$ cat src/rtl/ramb_loader_pkg.sv
// Shared defaults and FSM state encoding for the matrix loader.
// Imported by the loader top and its memory sub-module.
package ramb_loader_pkg;

    localparam int unsigned WIDTH_DEF = 8;
    localparam int unsigned N_DEF     = 8;
    localparam int unsigned DEPTH_DEF = N_DEF * N_DEF;

    typedef enum logic [1:0] {
        StIdle = 2'd0,
        StLoad = 2'd1,
        StDone = 2'd2
    } state_t;

endpackage

$ cat src/rtl/ramb_loader_mem.sv
// DEPTH x WIDTH storage: one write port and two registered read-first read ports.
// Out-of-range read addresses return zero; the array itself is never reset.
module ramb_loader_mem
    import ramb_loader_pkg::*;
#(
    parameter int unsigned WIDTH = WIDTH_DEF,
    parameter int unsigned DEPTH = DEPTH_DEF,
    parameter int unsigned AW    = 8,
    parameter int unsigned MAW   = $clog2(DEPTH)
) (
    input  logic             clk,
    input  logic             rst,
    input  logic             i_we,
    input  logic [MAW-1:0]   i_waddr,
    input  logic [WIDTH-1:0] i_wdata,
    input  logic [AW-1:0]    i_addr1,
    input  logic [AW-1:0]    i_addr2,
    output logic [WIDTH-1:0] o_data1,
    output logic [WIDTH-1:0] o_data2
);

    logic [WIDTH-1:0] r_mem [DEPTH];
    logic [WIDTH-1:0] r_data1;
    logic [WIDTH-1:0] r_data2;
    logic             w_in_range1;
    logic             w_in_range2;

    assign w_in_range1 = (i_addr1 < AW'(DEPTH));
    assign w_in_range2 = (i_addr2 < AW'(DEPTH));

    always_ff @(posedge clk) begin
        if (i_we) begin
            r_mem[i_waddr] <= i_wdata;
        end
    end

    // Non-blocking reads of r_mem see the pre-write value on a colliding edge.
    always_ff @(posedge clk or posedge rst) begin
        if (rst) begin
            r_data1 <= '0;
            r_data2 <= '0;
        end else begin
            r_data1 <= w_in_range1 ? r_mem[i_addr1[MAW-1:0]] : '0;
            r_data2 <= w_in_range2 ? r_mem[i_addr2[MAW-1:0]] : '0;
        end
    end

    assign o_data1 = r_data1;
    assign o_data2 = r_data2;

endmodule

$ cat src/rtl/ramb_loader.sv
// Streams N*N row-major elements into a dual-read-port RAM, optionally
// transposing on the fly; FSM, element counter and address mapping live here.
module ramb_loader
    import ramb_loader_pkg::*;
#(
    parameter int unsigned WIDTH = WIDTH_DEF,
    parameter int unsigned N     = N_DEF,
    parameter int unsigned AW    = 8
) (
    input  logic             clk,
    input  logic             rst,
    input  logic             start,
    input  logic             transpose,
    input  logic             in_valid,
    output logic             in_ready,
    input  logic [WIDTH-1:0] in_data,
    input  logic [AW-1:0]    addr1,
    input  logic [AW-1:0]    addr2,
    output logic [WIDTH-1:0] data_out_1,
    output logic [WIDTH-1:0] data_out_2,
    output logic             busy,
    output logic             done,
    output logic [6:0]       count
);

    localparam int unsigned DEPTH = N * N;
    localparam int unsigned MAW   = $clog2(DEPTH);
    localparam logic [6:0]  LAST  = 7'(DEPTH - 1);

    state_t           r_state;
    logic [6:0]       r_count;
    logic             r_in_ready;
    logic             r_busy;
    logic             r_done;
    logic             r_transpose;

    logic             w_we;
    logic [6:0]       w_row;
    logic [6:0]       w_col;
    logic [MAW-1:0]   w_waddr;

    assign w_we  = r_in_ready & in_valid;
    assign w_row = r_count / 7'(N);
    assign w_col = r_count % 7'(N);
    // Element k arrives at (row, col); transposed storage swaps the two.
    assign w_waddr = r_transpose ? MAW'(w_col * 7'(N) + w_row) : MAW'(r_count);

    always_ff @(posedge clk or posedge rst) begin
        if (rst) begin
            r_state     <= StIdle;
            r_count     <= '0;
            r_in_ready  <= 1'b0;
            r_busy      <= 1'b0;
            r_done      <= 1'b0;
            r_transpose <= 1'b0;
        end else begin
            case (r_state)
                StIdle, StDone: begin
                    if (start) begin
                        r_state     <= StLoad;
                        r_count     <= '0;
                        r_transpose <= transpose;
                        r_in_ready  <= 1'b1;
                        r_busy      <= 1'b1;
                        r_done      <= 1'b0;
                    end
                end
                StLoad: begin
                    if (in_valid) begin
                        r_count <= r_count + 7'd1;
                        if (r_count == LAST) begin
                            r_state    <= StDone;
                            r_in_ready <= 1'b0;
                            r_busy     <= 1'b0;
                            r_done     <= 1'b1;
                        end
                    end
                end
                default: begin
                    r_state    <= StIdle;
                    r_in_ready <= 1'b0;
                    r_busy     <= 1'b0;
                    r_done     <= 1'b0;
                end
            endcase
        end
    end

    assign in_ready = r_in_ready;
    assign busy     = r_busy;
    assign done     = r_done;
    assign count    = r_count;

    ramb_loader_mem #(
        .WIDTH (WIDTH),
        .DEPTH (DEPTH),
        .AW    (AW),
        .MAW   (MAW)
    ) u_mem (
        .clk     (clk),
        .rst     (rst),
        .i_we    (w_we),
        .i_waddr (w_waddr),
        .i_wdata (in_data),
        .i_addr1 (addr1),
        .i_addr2 (addr2),
        .o_data1 (data_out_1),
        .o_data2 (data_out_2)
    );

endmodule

$ cat config.mk
export PLATFORM = asap7
export DESIGN_NAME = ramb_loader
export DESIGN_NICKNAME = d
export VERILOG_FILES = /design/src/rtl/ramb_loader_pkg.sv /design/src/rtl/ramb_loader_mem.sv /design/src/rtl/ramb_loader.sv
export SDC_FILE = /design/constraint.sdc
export NUM_CORES = 1
export LEC_CHECK = 0
export ABC_AREA = 1
export BUFFER_PORTS_ARGS = -buffer_cell BUFx2_ASAP7_75t_R
export CAP_MARGIN = 20
export CORE_MARGIN = 2.5
export CORE_UTILIZATION = 41
export CORNER = BC
export CTS_BUF_LIST = BUFx8_ASAP7_75t_R
export CTS_CLUSTER_DIAMETER = 25
export DETAILED_ROUTE_END_ITERATION = 8
export MAX_ROUTING_LAYER = M5
export SLEW_MARGIN = 20
export SYNTH_ARGS = -nofsm -noshare
export SYNTH_HDL_FRONTEND = slang
export SYNTH_SLANG_ARGS = --single-unit
$ cat constraint.sdc
# times in ps, capacitances in fF
create_clock -name clk -period 260 [get_ports clk]
set_input_delay 26 -clock clk [delete_from_list [all_inputs] [get_ports clk]]
set_output_delay 26 -clock clk [all_outputs]
set_load 2 [all_outputs]
# ---- After elaboration in Yosys (flattened, before gate mapping)
# Memory sizes are Yosys's and may differ from the RTL's.
# Cells that the tools add are included.
# Widths: inputs -> output; s select.
dict set report word_totals {
  reg_bits 28
  ram_bits 512
  inputBits 29
  word_cells 45
  mem_count 1
}
dict set report classes {
  add_sub_neg 2
  n_lt_le_gt_ge 2
  eq_ne 6
  n_mux 20
  n_bitwise 1
  reduce_logical 6
}
# memory depth word_bits read_ports rd_clocked_by_memory_dff wr line
set memory_table {}
lappend memory_table {u_mem.r_mem 64 8 2 0 1 ramb_loader_mem.sv:22} ;# logic [WIDTH-1:0] r_mem [DEPTH];
# operator n
set op_table {}
lappend op_table {{$lt 8x7->1 const B} 2}
lappend op_table {{$mux 8} 2}
lappend op_table {{$mux 7} 2}
lappend op_table {{$pmux 7 s2} 1}
lappend op_table {{$mux 1} 8}
lappend op_table {{$add 7x1->7 const B} 1}
lappend op_table {{$eq 7x6->1 const B} 1}
lappend op_table {{$add 6x4->6} 1}
lappend op_table {{$mux 2} 3}
lappend op_table {{$mux 6} 1}
lappend op_table {{$ne 2x2->1 const B} 3}
lappend op_table {{$reduce_and 3->1} 2}
lappend op_table {{$pmux 1 s2} 2}
lappend op_table {{$pmux 2 s2} 1}
lappend op_table {{$eq 2x1->1 const B} 1}
lappend op_table {{$eq 2x2->1 const B} 1}
lappend op_table {{$logic_not 2->1} 1}
lappend op_table {{$reduce_and 2->1} 1}
lappend op_table {{$reduce_bool 2->1} 1}
lappend op_table {{$reduce_or 2->1} 1}
lappend op_table {{$and 1x1->1} 1}

# ---- Depth between registers and ports, before layout
# Gate-level depths: netlist of the first run.
dict set report depth {
  ltp_word 4
  depth_mapped 11
}

# ---- By module
# From an unflattened synthesis of the first run, not the netlist that was laid out.
dict set report unflattened {
  cells_unflattened 4206
  area_unflattened_um2 512.516
}
# mod n_inst cells_per_inst area_per_inst_um2 seq_area_each_um2
set modules_own_cells {}
lappend modules_own_cells {ramb_loader_mem 1 4104 499.773 155.364}
lappend modules_own_cells {ramb_loader 1 102 12.743 3.791}

# ---- Worst setup path before layout of the first run
# No wires, ideal clock.
dict set report synth_timing {
  path_kind {flip-flop to flip-flop}
  startpoint {register r_count[0] (netlist: count[0])}
  endpoint {memory u_mem.r_mem[21][3] in the netlist's numbering}
  setup_time_ps 15.2
  t_arrival_ps 251.5
  setup_slack_ps -6.6
  path_stages_with_launch 12
  n_path_buf 1
  path_cell_list {DFFASRHQNx1 -> NOR2x2 -> NAND2x1 -> AND2x2 -> AOI21x1 -> INVx3 -> NAND3x2 -> INVx4 -> BUFx12f -> NAND2x1 -> NAND2x1 -> NAND2x1}
}
dict set report synth_between {
  elab_chain_cells 2
}
# item line
set synth_rtl {}
lappend synth_rtl {{from (decl)} ramb_loader.sv:31} ;# logic [6:0] r_count;
lappend synth_rtl {{from (signal assigned)} ramb_loader.sv:70} ;# r_count <= r_count + 7'd1;
lappend synth_rtl {{$add 6x4->6} ramb_loader.sv:46} ;# assign w_waddr = r_transpose ? MAW'(w_col * 7'(N) + w_row) : MAW'(r_count);
lappend synth_rtl {{$mux 6 *} ramb_loader.sv:46}
lappend synth_rtl {{to (decl)} ramb_loader_mem.sv:22}
# Every way passes the cells marked *; elsewhere a longest branch is shown, timed or not.

# ---- Final worst setup path of the first run
dict set report layout_timing {
  startpoint {register r_count[1] (netlist: count[1])}
  endpoint {memory u_mem.r_mem[37][3] in the netlist's numbering}
}
# The elaborated chain is that of the path after synthesis.

==> results of run 1 <==
## stage by stage
step,hold slack [ps],utilization,area (um^2),instances
final,10.92,0.4517,640.8,5324
after global routing,2.171,0.4517,640.8,5324
after CTS,0.2238,0.4503,638.9,5314
after detailed placement,43.76,0.4354,617.6,5146
after global placement,44.53,0.4354,617.6,5146
after floorplan,30.55,-,590.9,4798
## worst min-delay path by stage
stage                         to  slack [ps]              start  cells after the start
2_1_floorplan           count[3]          31           in_valid                      1
3_3_place_gp   u_mem.r_mem[0][6]          45  u_mem.r_mem[0][6]                      3
3_5_place_dp   u_mem.r_mem[0][6]          44  u_mem.r_mem[0][6]                      3
4_1_cts                 count[3]         0.2           in_valid                      5
5_1_grt         u_mem.o_data2[3]           2           addr2[5]                      5
6_report        u_mem.o_data2[3]          11           addr2[5]                      5
## cell usage in the layout, fill, tap and decap left out, drive strengths merged
cell and count:
NOR2 639, NAND3 483, OA22 1, INV 181
NAND2 904, NOR3 4, OAI21 552, AO21 459
OR2 2, XOR2 1, DFFASRHQN 26, OR4 1
TIEHI 26, AOI211 3, OAI22 1, OA21 24
OA211 1, AO22 1, AO32 3, AND3 8
BUF 623, DFFHQN 512, AOI21 505, AND2 16
## per-layer routing
metal	wire, um	share of wire	global-route usage	vias to the layer above
M7	0	0	-	-
M6	0	0	-	0
M5	218	0.014	0.01342	0
M4	1336	0.085	0.01867	166
M3	7865	0.50	0.2080	2078
M2	6314	0.40	0.2424	24380
M1	-	-	-	16070
## kinds of logic after synthesis
| kind of cell | after synthesis | synth area share |
|---|---|---|
| DFF | 538 | 0.2705 |
| other | 1 | 0.00007433 |
| and+or+nand+nor | 2057 | 0.3675 |
| xor gates and xnor gates | 1 | 0.0002725 |
| AOI/OAI and AO/OA | 1550 | 0.2843 |
| buffers and inverters | 626 | 0.07733 |
## power by group through the flow
| stage | logic, W | registers, W | clock network [W] |
|---|---|---|---|
| after global routing | 0.00726 | 0.00628 | 0.00309 |
| after detailed placement | 0.00688 | 0.00632 | 0 |
| final | 0.00697 | 0.00621 | 0.00296 |
| after CTS | 0.00692 | 0.00621 | 0.00297 |
| after floorplan | 0.00573 | 0.00619 | 0 |
| after global placement | 0.00683 | 0.00632 | 0 |
## state kept, by name, indices dropped and copies added, names as in the netlist
signal         flops
r_transpose        1
u_mem.o_data1      8
u_mem.o_data2      8
r_state            2
u_mem.r_mem      512
count              7
## critical path, stage by stage (launching register included)
cell	delay, ps
DFFASRHQNx1	48
BUFx3	19
INVx2	6
BUFx3	13
NAND2x1	6
OA21x2	16
INVx2	9
NOR2x1	11
NAND2x1	18
INVx3	16
BUFx12f	19
AO21x1	28
NAND2x1	8
## layout make-up
type / instances / share of cell area
Multi-Input combinational cell: 3608 / 0.6018
Sequential cell: 538 / 0.2484
Timing Repair Buffer: 527 / 0.09248
Clock buffer: 96 / 0.02621
Tap cell: 348 / 0.01583
Inverter: 147 / 0.01094
Clock inverter: 34 / 0.002594
Tie cell: 26 / 0.001775
## timing repair
item	in CTS	in global routing
endpoints found under the setup margin	0	173
gates resized for setup	0	17
hold buffers	38	0
endpoints found under the hold margin	64	0
setup buffers	0	7
==> impl_metrics.csv, run 1 <==
group,metric,value,unit
layout,seq_area,159.2,um^2
min_path,hp-class,"primary input to flop",
sta,fin_crit,257.7,ps
drt,vias,42690,
worst_setup_path,crit_path_end,"u_mem.r_mem[37][3]",
power_and_ir_drop,vdd_drop_max,0.008486,V
grt,grt_usage,0.1302,
layout,fin_nets,4948,
sta,final.setup.tns,0,ps
worst_setup_path,r2r-start,"count[1]",
synth,ys_ff_latch,538,
die,core_region_area,1419,um^2
worst_setup_path,worstSetupPathType,"flop to flop",
synth,synth_area_leaders,"DFFHQNx1, NAND2x1, NAND3x1",
synth,ys.flop_type,"DFFHQNx1",
placed_design,routabilityCongestion,0.6194,
worst_setup_path,critical_path.startpoint,"count[1]",
layout,multi_input_area,385.7,um^2
grt,grt_max_degree,60,
power_and_ir_drop,power,0.01614,W
synth,seq_area_frac_synth,0.2705,
sta,grt_setup_unrepaired,"yes",
placed_design,portBuffers,54,
cts,htreeDepth,3,
worst_setup_path,endpoint_kind,"flop",
sta,setup_viol_count_final,0,
power_and_ir_drop,clkPwrFrac,0.183,
layout,area_growth,8.905,%
synth,synthTopCellsByCount,"NAND2x1, NOR2x1, OAI21x1",
cts,path_clk_slew,11,ps
cts,cts_buffers,71,
layout,drive_above_1_share,0.1465,
cts,cts_buffer_depth,3,
cts,clk_latency,72,ps
synth,yosysMostFrequentCell,"NAND2x1",
sta,worst_slew_pin_slew,155.5,ps
power_and_ir_drop,p_sw,0.006585,W
drt,drtPass1Iterations,4,
die,start_util,0.4148,
synth,syn-cell-area,588.4,um^2
cts,cts_tree,"built",
drt,drc,0,
power_and_ir_drop,leakage,404.8,nW
drt,routed_via_density,8.018,
power_and_ir_drop,intPower,0.009559,W
cts,cts_root_buf,"BUFx8",
synth,synth_top_area_share,0.2537,
worst_setup_path,arrival,319,ps
status,status,"finished, final reports clean",
sta,clock_skew,3.916,ps
worst_setup_path,r2r-end,"u_mem.r_mem[37][3]",
sta,fin_crit_sh,0.9912,
worst_setup_path,critical_path.startpoint_type,"flop",
worst_setup_path,path_max_fanout,28,
worst_setup_path,crit_required,322,ps
die,num_rows,139,
synth,synth_area_leader_cell,"DFFHQNx1",
power_and_ir_drop,power.density,25190,nW/um^2
layout,fill_cells,7271,
sta,relSlewSlack,0.5142,
synth,synth.avg_cell_area,0.1233,um^2
drt,drtAntennaViolNets,0,
placed_design,dpl.hpwl,10.73,mm
sta,fmax,3880,MHz
sta,hold_violations,0,
power_and_ir_drop,switching_share,0.4079,
grt,overflow,0,
drt,routed_wl,15.74,mm
sta,fin_ws,2.287,ps
sta,drv_slew,0,
drt,wl_per_cell,2.955,um
die,top_level_ports,55,
flow_run,maxCapViolCount,0,
worst_setup_path,reg2reg_depth,12,
synth,async_flop_share,0.04833,
drt,drtIter0Drc,639,
die,dieHeight,42.88,um
synth,syn_inst,4773,
layout,antennaDiodeCount,0,
die,die_w,42.88,um
power_and_ir_drop,seqPwrFrac,0.385,
grt,grt_pass1_vias,37540,
cts,clock_sinks,538,
worst_setup_path,reg2reg_slack,2,ps
synth,synth_cell_type_count,36,
grt,grt_pass1_wl,23.09,mm
synth,yosys_warnings,1,
power_and_ir_drop,power_frac_comb,0.432,
die,dieArea,1839,um^2
placed_design,place_ws,1.684,ps
(Power assumes the default switching activity.)
==> run 2: changes to the inputs <==
SETUP_SLACK_MARGIN = 5.0   (was unset)
==> impl_metrics.csv, run 2 (synthesis gave the netlist of run 1 again) <==
group,metric,value,unit
worst_setup_path,path_delay_family,"buffers and inverters",
worst_setup_path,critical_path.startpoint_type,"flop",
power_and_ir_drop,power.density,25100,nW/um^2
grt,grt_usage,0.1290,
sta,drv_slew,0,
drt,wl_m4,1.421,mm
cts,clk_latency,73,ps
worst_setup_path,max_stage_delay,52,ps
placed_design,portBuffers,54,
drt,drtAntennaViolNets,0,
die,num_rows,139,
drt,wirelength_m2,6.427,mm
power_and_ir_drop,switching_share,0.4088,
die,dieHeight,42.88,um
worst_setup_path,arrival,319,ps
power_and_ir_drop,leakage,420.0,nW
sta,fin_ws,1.342,ps
die,start_util,0.4148,
worst_setup_path,path_buf_inv,5,
sta,worst_slew_pin_slew,201.3,ps
cts,cts_buffer_depth,3,
layout,multi_input_area,387.2,um^2
status,status,"finished, final reports clean",
worst_setup_path,endpoint_kind,"flop",
die,core_region_area,1419,um^2
worst_setup_path,crit_slowest_cell,"DFFASRHQNx1",
drt,drtIter0Drc,552,
worst_setup_path,r2r-start,"count[0]",
drt,top_layer_used,"M5",
die,top_level_ports,55,
min_path,min_to,"u_mem.r_mem[56][6]",
drt,drtPass1Iterations,4,
die,die_w,42.88,um
layout,seq_area,159.2,um^2
grt,overflow,0,
sta,clock_skew,4.857,ps
drt,drc,0,
worst_setup_path,cp_cell_sequence,"BUFx3 > INVx3 > AO21x1 > OAI22x1 > INVx3 > NAND3x2 > INVx5 > BUFx12f > AO21x1 > NAND2x1",
min_path,hp-class,"primary input to flop",
layout,antennaDiodeCount,0,
cts,path_clk_slew,12,ps
placed_design,post_dp_cell_area,616.2,um^2
layout,largest_reg_flops,512,
sta,relSlewSlack,0.3709,
sta,setup_viol_count_final,0,
die,dieArea,1839,um^2
layout,area_growth,11.08,%
worst_setup_path,path_max_fanout,15,
drt,routed_via_density,8.001,
grt,grt_max_degree,38,
placed_design,dpl.hpwl,10.84,mm
grt,grt_pass1_vias,37570,
layout,mostFrequentLayoutCell,"NAND2x1",
sta,fin_crit,258.7,ps
cts,htreeDepth,3,
worst_setup_path,worstSetupPathType,"flop to flop",
worst_setup_path,reg2reg_slack,1,ps
placed_design,place_ws,-11.65,ps
layout,fill_cells,7077,
cts,cts_tree,"built",
sta,hold_violations,0,
min_path,min_path_cells,5,
power_and_ir_drop,vdd_drop_max,0.008315,V
grt,grt_pass1_wl,22.92,mm
layout,top_register,"u_mem.r_mem",
min_path,worst_hold_startpoint,"in_data[6]",
drt,vias,43180,
sta,grt_setup_unrepaired,"yes",
cts,clock_sinks,538,
sta,fin_crit_sh,0.9948,
drt,wl_per_cell,2.938,um
drt,dr_wl_m3,7.773,mm
worst_setup_path,crit_required,320,ps
layout,fin_nets,5026,
layout,drive_above_1_share,0.1618,
flow_run,maxCapViolCount,0,
cts,cts_buffers,70,
power_and_ir_drop,power_frac_comb,0.451,
cts,cts_root_buf,"BUFx8",
layout,postLayoutCellArea,653.7,um^2
power_and_ir_drop,p_sw,0.006707,W
power_and_ir_drop,power,0.01641,W
power_and_ir_drop,seqPwrFrac,0.378,
worst_setup_path,reg2reg_depth,10,
placed_design,routabilityCongestion,0.6329,
power_and_ir_drop,clkPwrFrac,0.171,
sta,fmax,3866,MHz
worst_setup_path,r2r-end,"u_mem.r_mem[20][0]",
layout,layout_common_cells,"NAND2x1, NOR2x1, OAI21x1",
power_and_ir_drop,intPower,0.009699,W
drt,routed_wl,15.86,mm
==> run 2: area by class of cell <==
cell class	instances	share of cell area
Timing Repair Buffer	604	0.1096
Timing Repair inverter	2	0.0002231
Clock inverter	37	0.002922
Inverter	147	0.01084
Clock buffer	87	0.02329
Sequential cell	538	0.2435
Tie cell	26	0.001740
Multi-Input combinational cell	3608	0.5924
Tap cell	348	0.01552
==> run 2: how the worst max path moves through the flow <==
stage | from | endpoint | depth (start not counted)
after floorplan | count[0] | u_mem.r_mem[28][3] | 11
after global placement | count[0] | u_mem.r_mem[28][7] | 11
after detailed placement | count[0] | u_mem.r_mem[28][3] | 11
after CTS | count[0] | u_mem.r_mem[17][2] | 10
after global routing | count[0] | u_mem.r_mem[19][0] | 10
final | count[0] | u_mem.r_mem[20][0] | 10
==> run 2: repair_timing <==
item	in CTS	in global routing
pin swaps	6	71
hold buffers	42	0
hold endpoints to repair	81	0
cloned	1	13
endpoints found under the setup margin	268	439
gates resized for setup	28	111
setup buffers	11	74
==> run 2: power groups by stage <==
stage | clock (W) | sequential [W] | combinational (W)
after floorplan | 0 | 0.00619 | 0.00588
after global placement | 0 | 0.00632 | 0.00670
after detailed placement | 0 | 0.00632 | 0.00676
after CTS | 0.00282 | 0.00621 | 0.00687
after global routing | 0.00293 | 0.00628 | 0.00768
final | 0.00280 | 0.00621 | 0.00739
==> run 2: worst min-delay path: stages <==
cell and delay [ps]:
BUFx2 11, BUFx2 15, BUFx2 23, NAND3x1 15, NAND2x1 6
==> run 2: per-stage QoR <==
| stage | instances | hold slack (ps) | utilization | setup TNS (ps) |
|---|---|---|---|---|
| 2_1_floorplan | 4798 | 30.55 | - | -359.3 |
| 3_3_place_gp | 5133 | 44.15 | 0.4343 | -203.9 |
| 3_5_place_dp | 5133 | 44.88 | 0.4343 | -313.5 |
| 4_1_cts | 5311 | 0.01558 | 0.4505 | 0 |
| 5_1_grt | 5397 | 5.699 | 0.4608 | -132.8 |
| 6_report | 5397 | 12.33 | 0.4608 | 0 |
==> run 2: layer usage <==
metal | vias up | global-route usage
M2 | 24700 | 0.2442
M7 | - | -
M1 | 16210 | -
M3 | 2102 | 0.2016
M4 | 177 | 0.02178
M5 | 0 | 0.01119
M6 | 0 | -
==> run 3: changes to the inputs <==
ABC_AREA = unset   (was 1)
SLEW_MARGIN = 30   (was 20)
==> impl_metrics.csv, run 3 <==
group,metric,value,unit
status,status,"finished, final reports clean",
cts,cts_tree,"built",
synth,synth.avg_cell_area,0.1191,um^2
drt,routed_via_density,8.273,
layout,mostFrequentLayoutCell,"NAND2x1",
sta,fmax,4048,MHz
sta,setup_viol_count_final,0,
drt,drtAntennaViolNets,0,
sta,clock_skew,4.957,ps
layout,fill_cells,5520,
power_and_ir_drop,leakage,300.3,nW
grt,grt_pass1_vias,27800,
sta,worst_slew_pin_slew,152.5,ps
grt,grt.busiest_layer,"M2",
die,die_w,37.91,um
placed_design,dpl.hpwl,8.912,mm
layout,drive_above_1_share,0.2511,
worst_setup_path,reg2reg_slack,13,ps
synth,ys.flop_type,"DFFHQNx1",
layout,fin_nets,3768,
drt,drtPass1Iterations,6,
synth,syn-cell-area,444.2,um^2
layout,largest_reg_flops,512,
drt,drtIter0Drc,934,
placed_design,portBuffers,54,
sta,relSlewSlack,0.5236,
worst_setup_path,critical_path.startpoint_type,"flop",
synth,seq_area_frac_synth,0.3583,
cts,cts_resized,0,
cts,clk_latency,74,ps
worst_setup_path,worstSetupPathType,"flop to flop",
die,dieArea,1437,um^2
worst_setup_path,arrival,310,ps
die,dieHeight,37.91,um
layout,layout_common_cells,"NAND2x1, AO21x1, DFFHQNx1",
die,num_rows,121,
layout,area_growth,5.823,%
worst_setup_path,critical_path.startpoint,"r_transpose",
synth,ys_ff_latch,538,
worst_setup_path,endpoint_kind,"flop",
sta,hold_violations,0,
synth,async_flop_share,0.04833,
sta,grt_setup_unrepaired,"no",
drt,routed_wl,12.89,mm
placed_design,routabilityCongestion,0.6730,
power_and_ir_drop,power.density,30990,nW/um^2
cts,cts_root_buf,"BUFx8",
synth,synth_area_leaders,"DFFHQNx1, NAND2x1, AO21x1",
grt,grt_max_degree,53,
drt,drc,0,
sta,final.setup.tns,0,ps
synth,synth_cell_type_count,45,
power_and_ir_drop,power,0.01456,W
synth,synth_top_area_share,0.3361,
die,start_util,0.4141,
worst_setup_path,reg2reg_depth,8,
drt,vias,33870,
grt,grt_use_m2,0.2443,
worst_setup_path,path_max_fanout,16,
flow_run,maxCapViolCount,0,
synth,yosysMostFrequentCell,"NAND2x1",
cts,htreeDepth,3,
layout,antennaDiodeCount,0,
grt,grt_usage,0.1341,
sta,drv_slew,0,
worst_setup_path,r2r-end,"u_mem.r_mem[26][5]",
sta,fin_crit_sh,0.9501,
grt,grt_pass1_wl,18.07,mm
synth,synthTopCellsByCount,"NAND2x1, AO21x1, DFFHQNx1",
die,core_region_area,1073,um^2
drt,wl_per_cell,3.149,um
worst_setup_path,crit_required,323,ps
min_path,hp-class,"primary input to flop",
synth,yosys_warnings,1,
grt,overflow,0,
worst_setup_path,r2r-start,"r_transpose",
layout,top_register,"u_mem.r_mem",
synth,syn_inst,3728,
grt,grt_use_m3,0.2132,
worst_setup_path,crit_path_end,"u_mem.r_mem[26][5]",
sta,fin_crit,247.0,ps
power_and_ir_drop,vdd_drop_max,0.01370,V
cts,cts_buffers,68,
cts,cts_buffer_depth,3,
synth,synth_area_leader_cell,"DFFHQNx1",
cts,clock_sinks,538,
die,top_level_ports,55,
grt,use_m4,0.02449,
cts,path_clk_slew,12,ps
[run 3: cell types whose count changed in the layout (fill, tap and decap cells not counted), sizes merged, moves of 25 or more]
cell	delta
AOI21	-503
NAND3	-481
OAI21	-461
OA211	+367
BUF	-332
NAND2	-310
NOR2	-193
INV	+147
AO21	+107
OR4	+107
OA21	+80
AND2	+56
AND3	+41
AND4	+25
[run 3: worst min path at each step]
stage | start | end | slack (ps) | cells past startpoint
after floorplan | in_data[3] | u_mem.r_mem[33][3] | 29 | 2
after global placement | u_mem.r_mem[0][2] | u_mem.r_mem[0][2] | 35 | 1
after detailed placement | u_mem.r_mem[52][2] | u_mem.r_mem[52][2] | 35 | 1
after CTS | addr1[5] | u_mem.o_data1[0] | 0.2 | 4
after global routing | in_data[3] | u_mem.r_mem[51][3] | 3 | 3
final | in_data[3] | u_mem.r_mem[51][3] | 6 | 3
[run 3: worst max-delay path: stages, from the launching register on]
cell,delay (ps)
DFFASRHQNx1,54
BUFx3,20
BUFx3,15
OR2x2,16
OAI22x1,8
OA211x2,42
AND2x2,40
NAND2x1,15
OA21x2,17
[run 3: power breakdown]
| part | switching, W | internal, W |
|---|---|---|
| Combinational | 0.00240 | 0.00268 |
| Clock | 0.00122 | 0.00157 |
| Sequential | 0.00121 | 0.00548 |
| Total | 0.00483 | 0.00973 |
[run 3: layout make-up]
| type | count | area, um^2 | area share |
|---|---|---|---|
| multi-input combinational | 2535 | 243.4 | 0.5177 |
| sequential | 538 | 159.2 | 0.3386 |
| timing repair buffer | 270 | 27.10 | 0.05766 |
| clock buffer | 89 | 15.57 | 0.03313 |
| inverter | 300 | 13.19 | 0.02807 |
| tap | 303 | 8.835 | 0.01880 |
| clock inverter | 33 | 1.677 | 0.003567 |
| tie | 26 | 1.137 | 0.002420 |
[run 3: logic make-up (layout without fill, tap and decap cells)]
kind of cell	Yosys count	after routing	synth area share
and+or+nand+nor	1347	1347	0.2725
AOI/OAI and AO/OA	1184	1184	0.2739
buffers and inverters	654	692	0.09368
DFF	538	538	0.3583
xor gates and xnor gates	4	4	0.001510
other	1	26	0.00009848
[run 3: layer usage]
layer | part of all wire | up-vias | routed length (um)
M2 | 0.39 | 19000 | 5042
M3 | 0.49 | 2061 | 6311
M6 | 0 | 0 | 0
M4 | 0.099 | 181 | 1270
M5 | 0.021 | 0 | 268
M1 | - | 12620 | -
M7 | 0 | - | 0
[run 3: timing repair]
item | 4_1_cts | 5_1_grt
hold buffers | 29 | 0
endpoints found under the setup margin | 0 | 81
hold endpoints to repair | 87 | 0
setup buffers | 0 | 3
[run 3: through the flow]
stage               hold slack, ps  instances  setup WS, ps  instance area (um^2)  utilization
floorplan                    29.09       3753         16.29                 445.3            -
finish                       6.145       4094         12.96                 470.0       0.4382
CTS                         0.1821       4091         5.320                 469.8       0.4380
global route                 2.774       4094         6.951                 470.0       0.4382
detailed placement           34.93       3940         8.414                 450.4       0.4199
global placement             34.73       3940         9.305                 450.4       0.4199
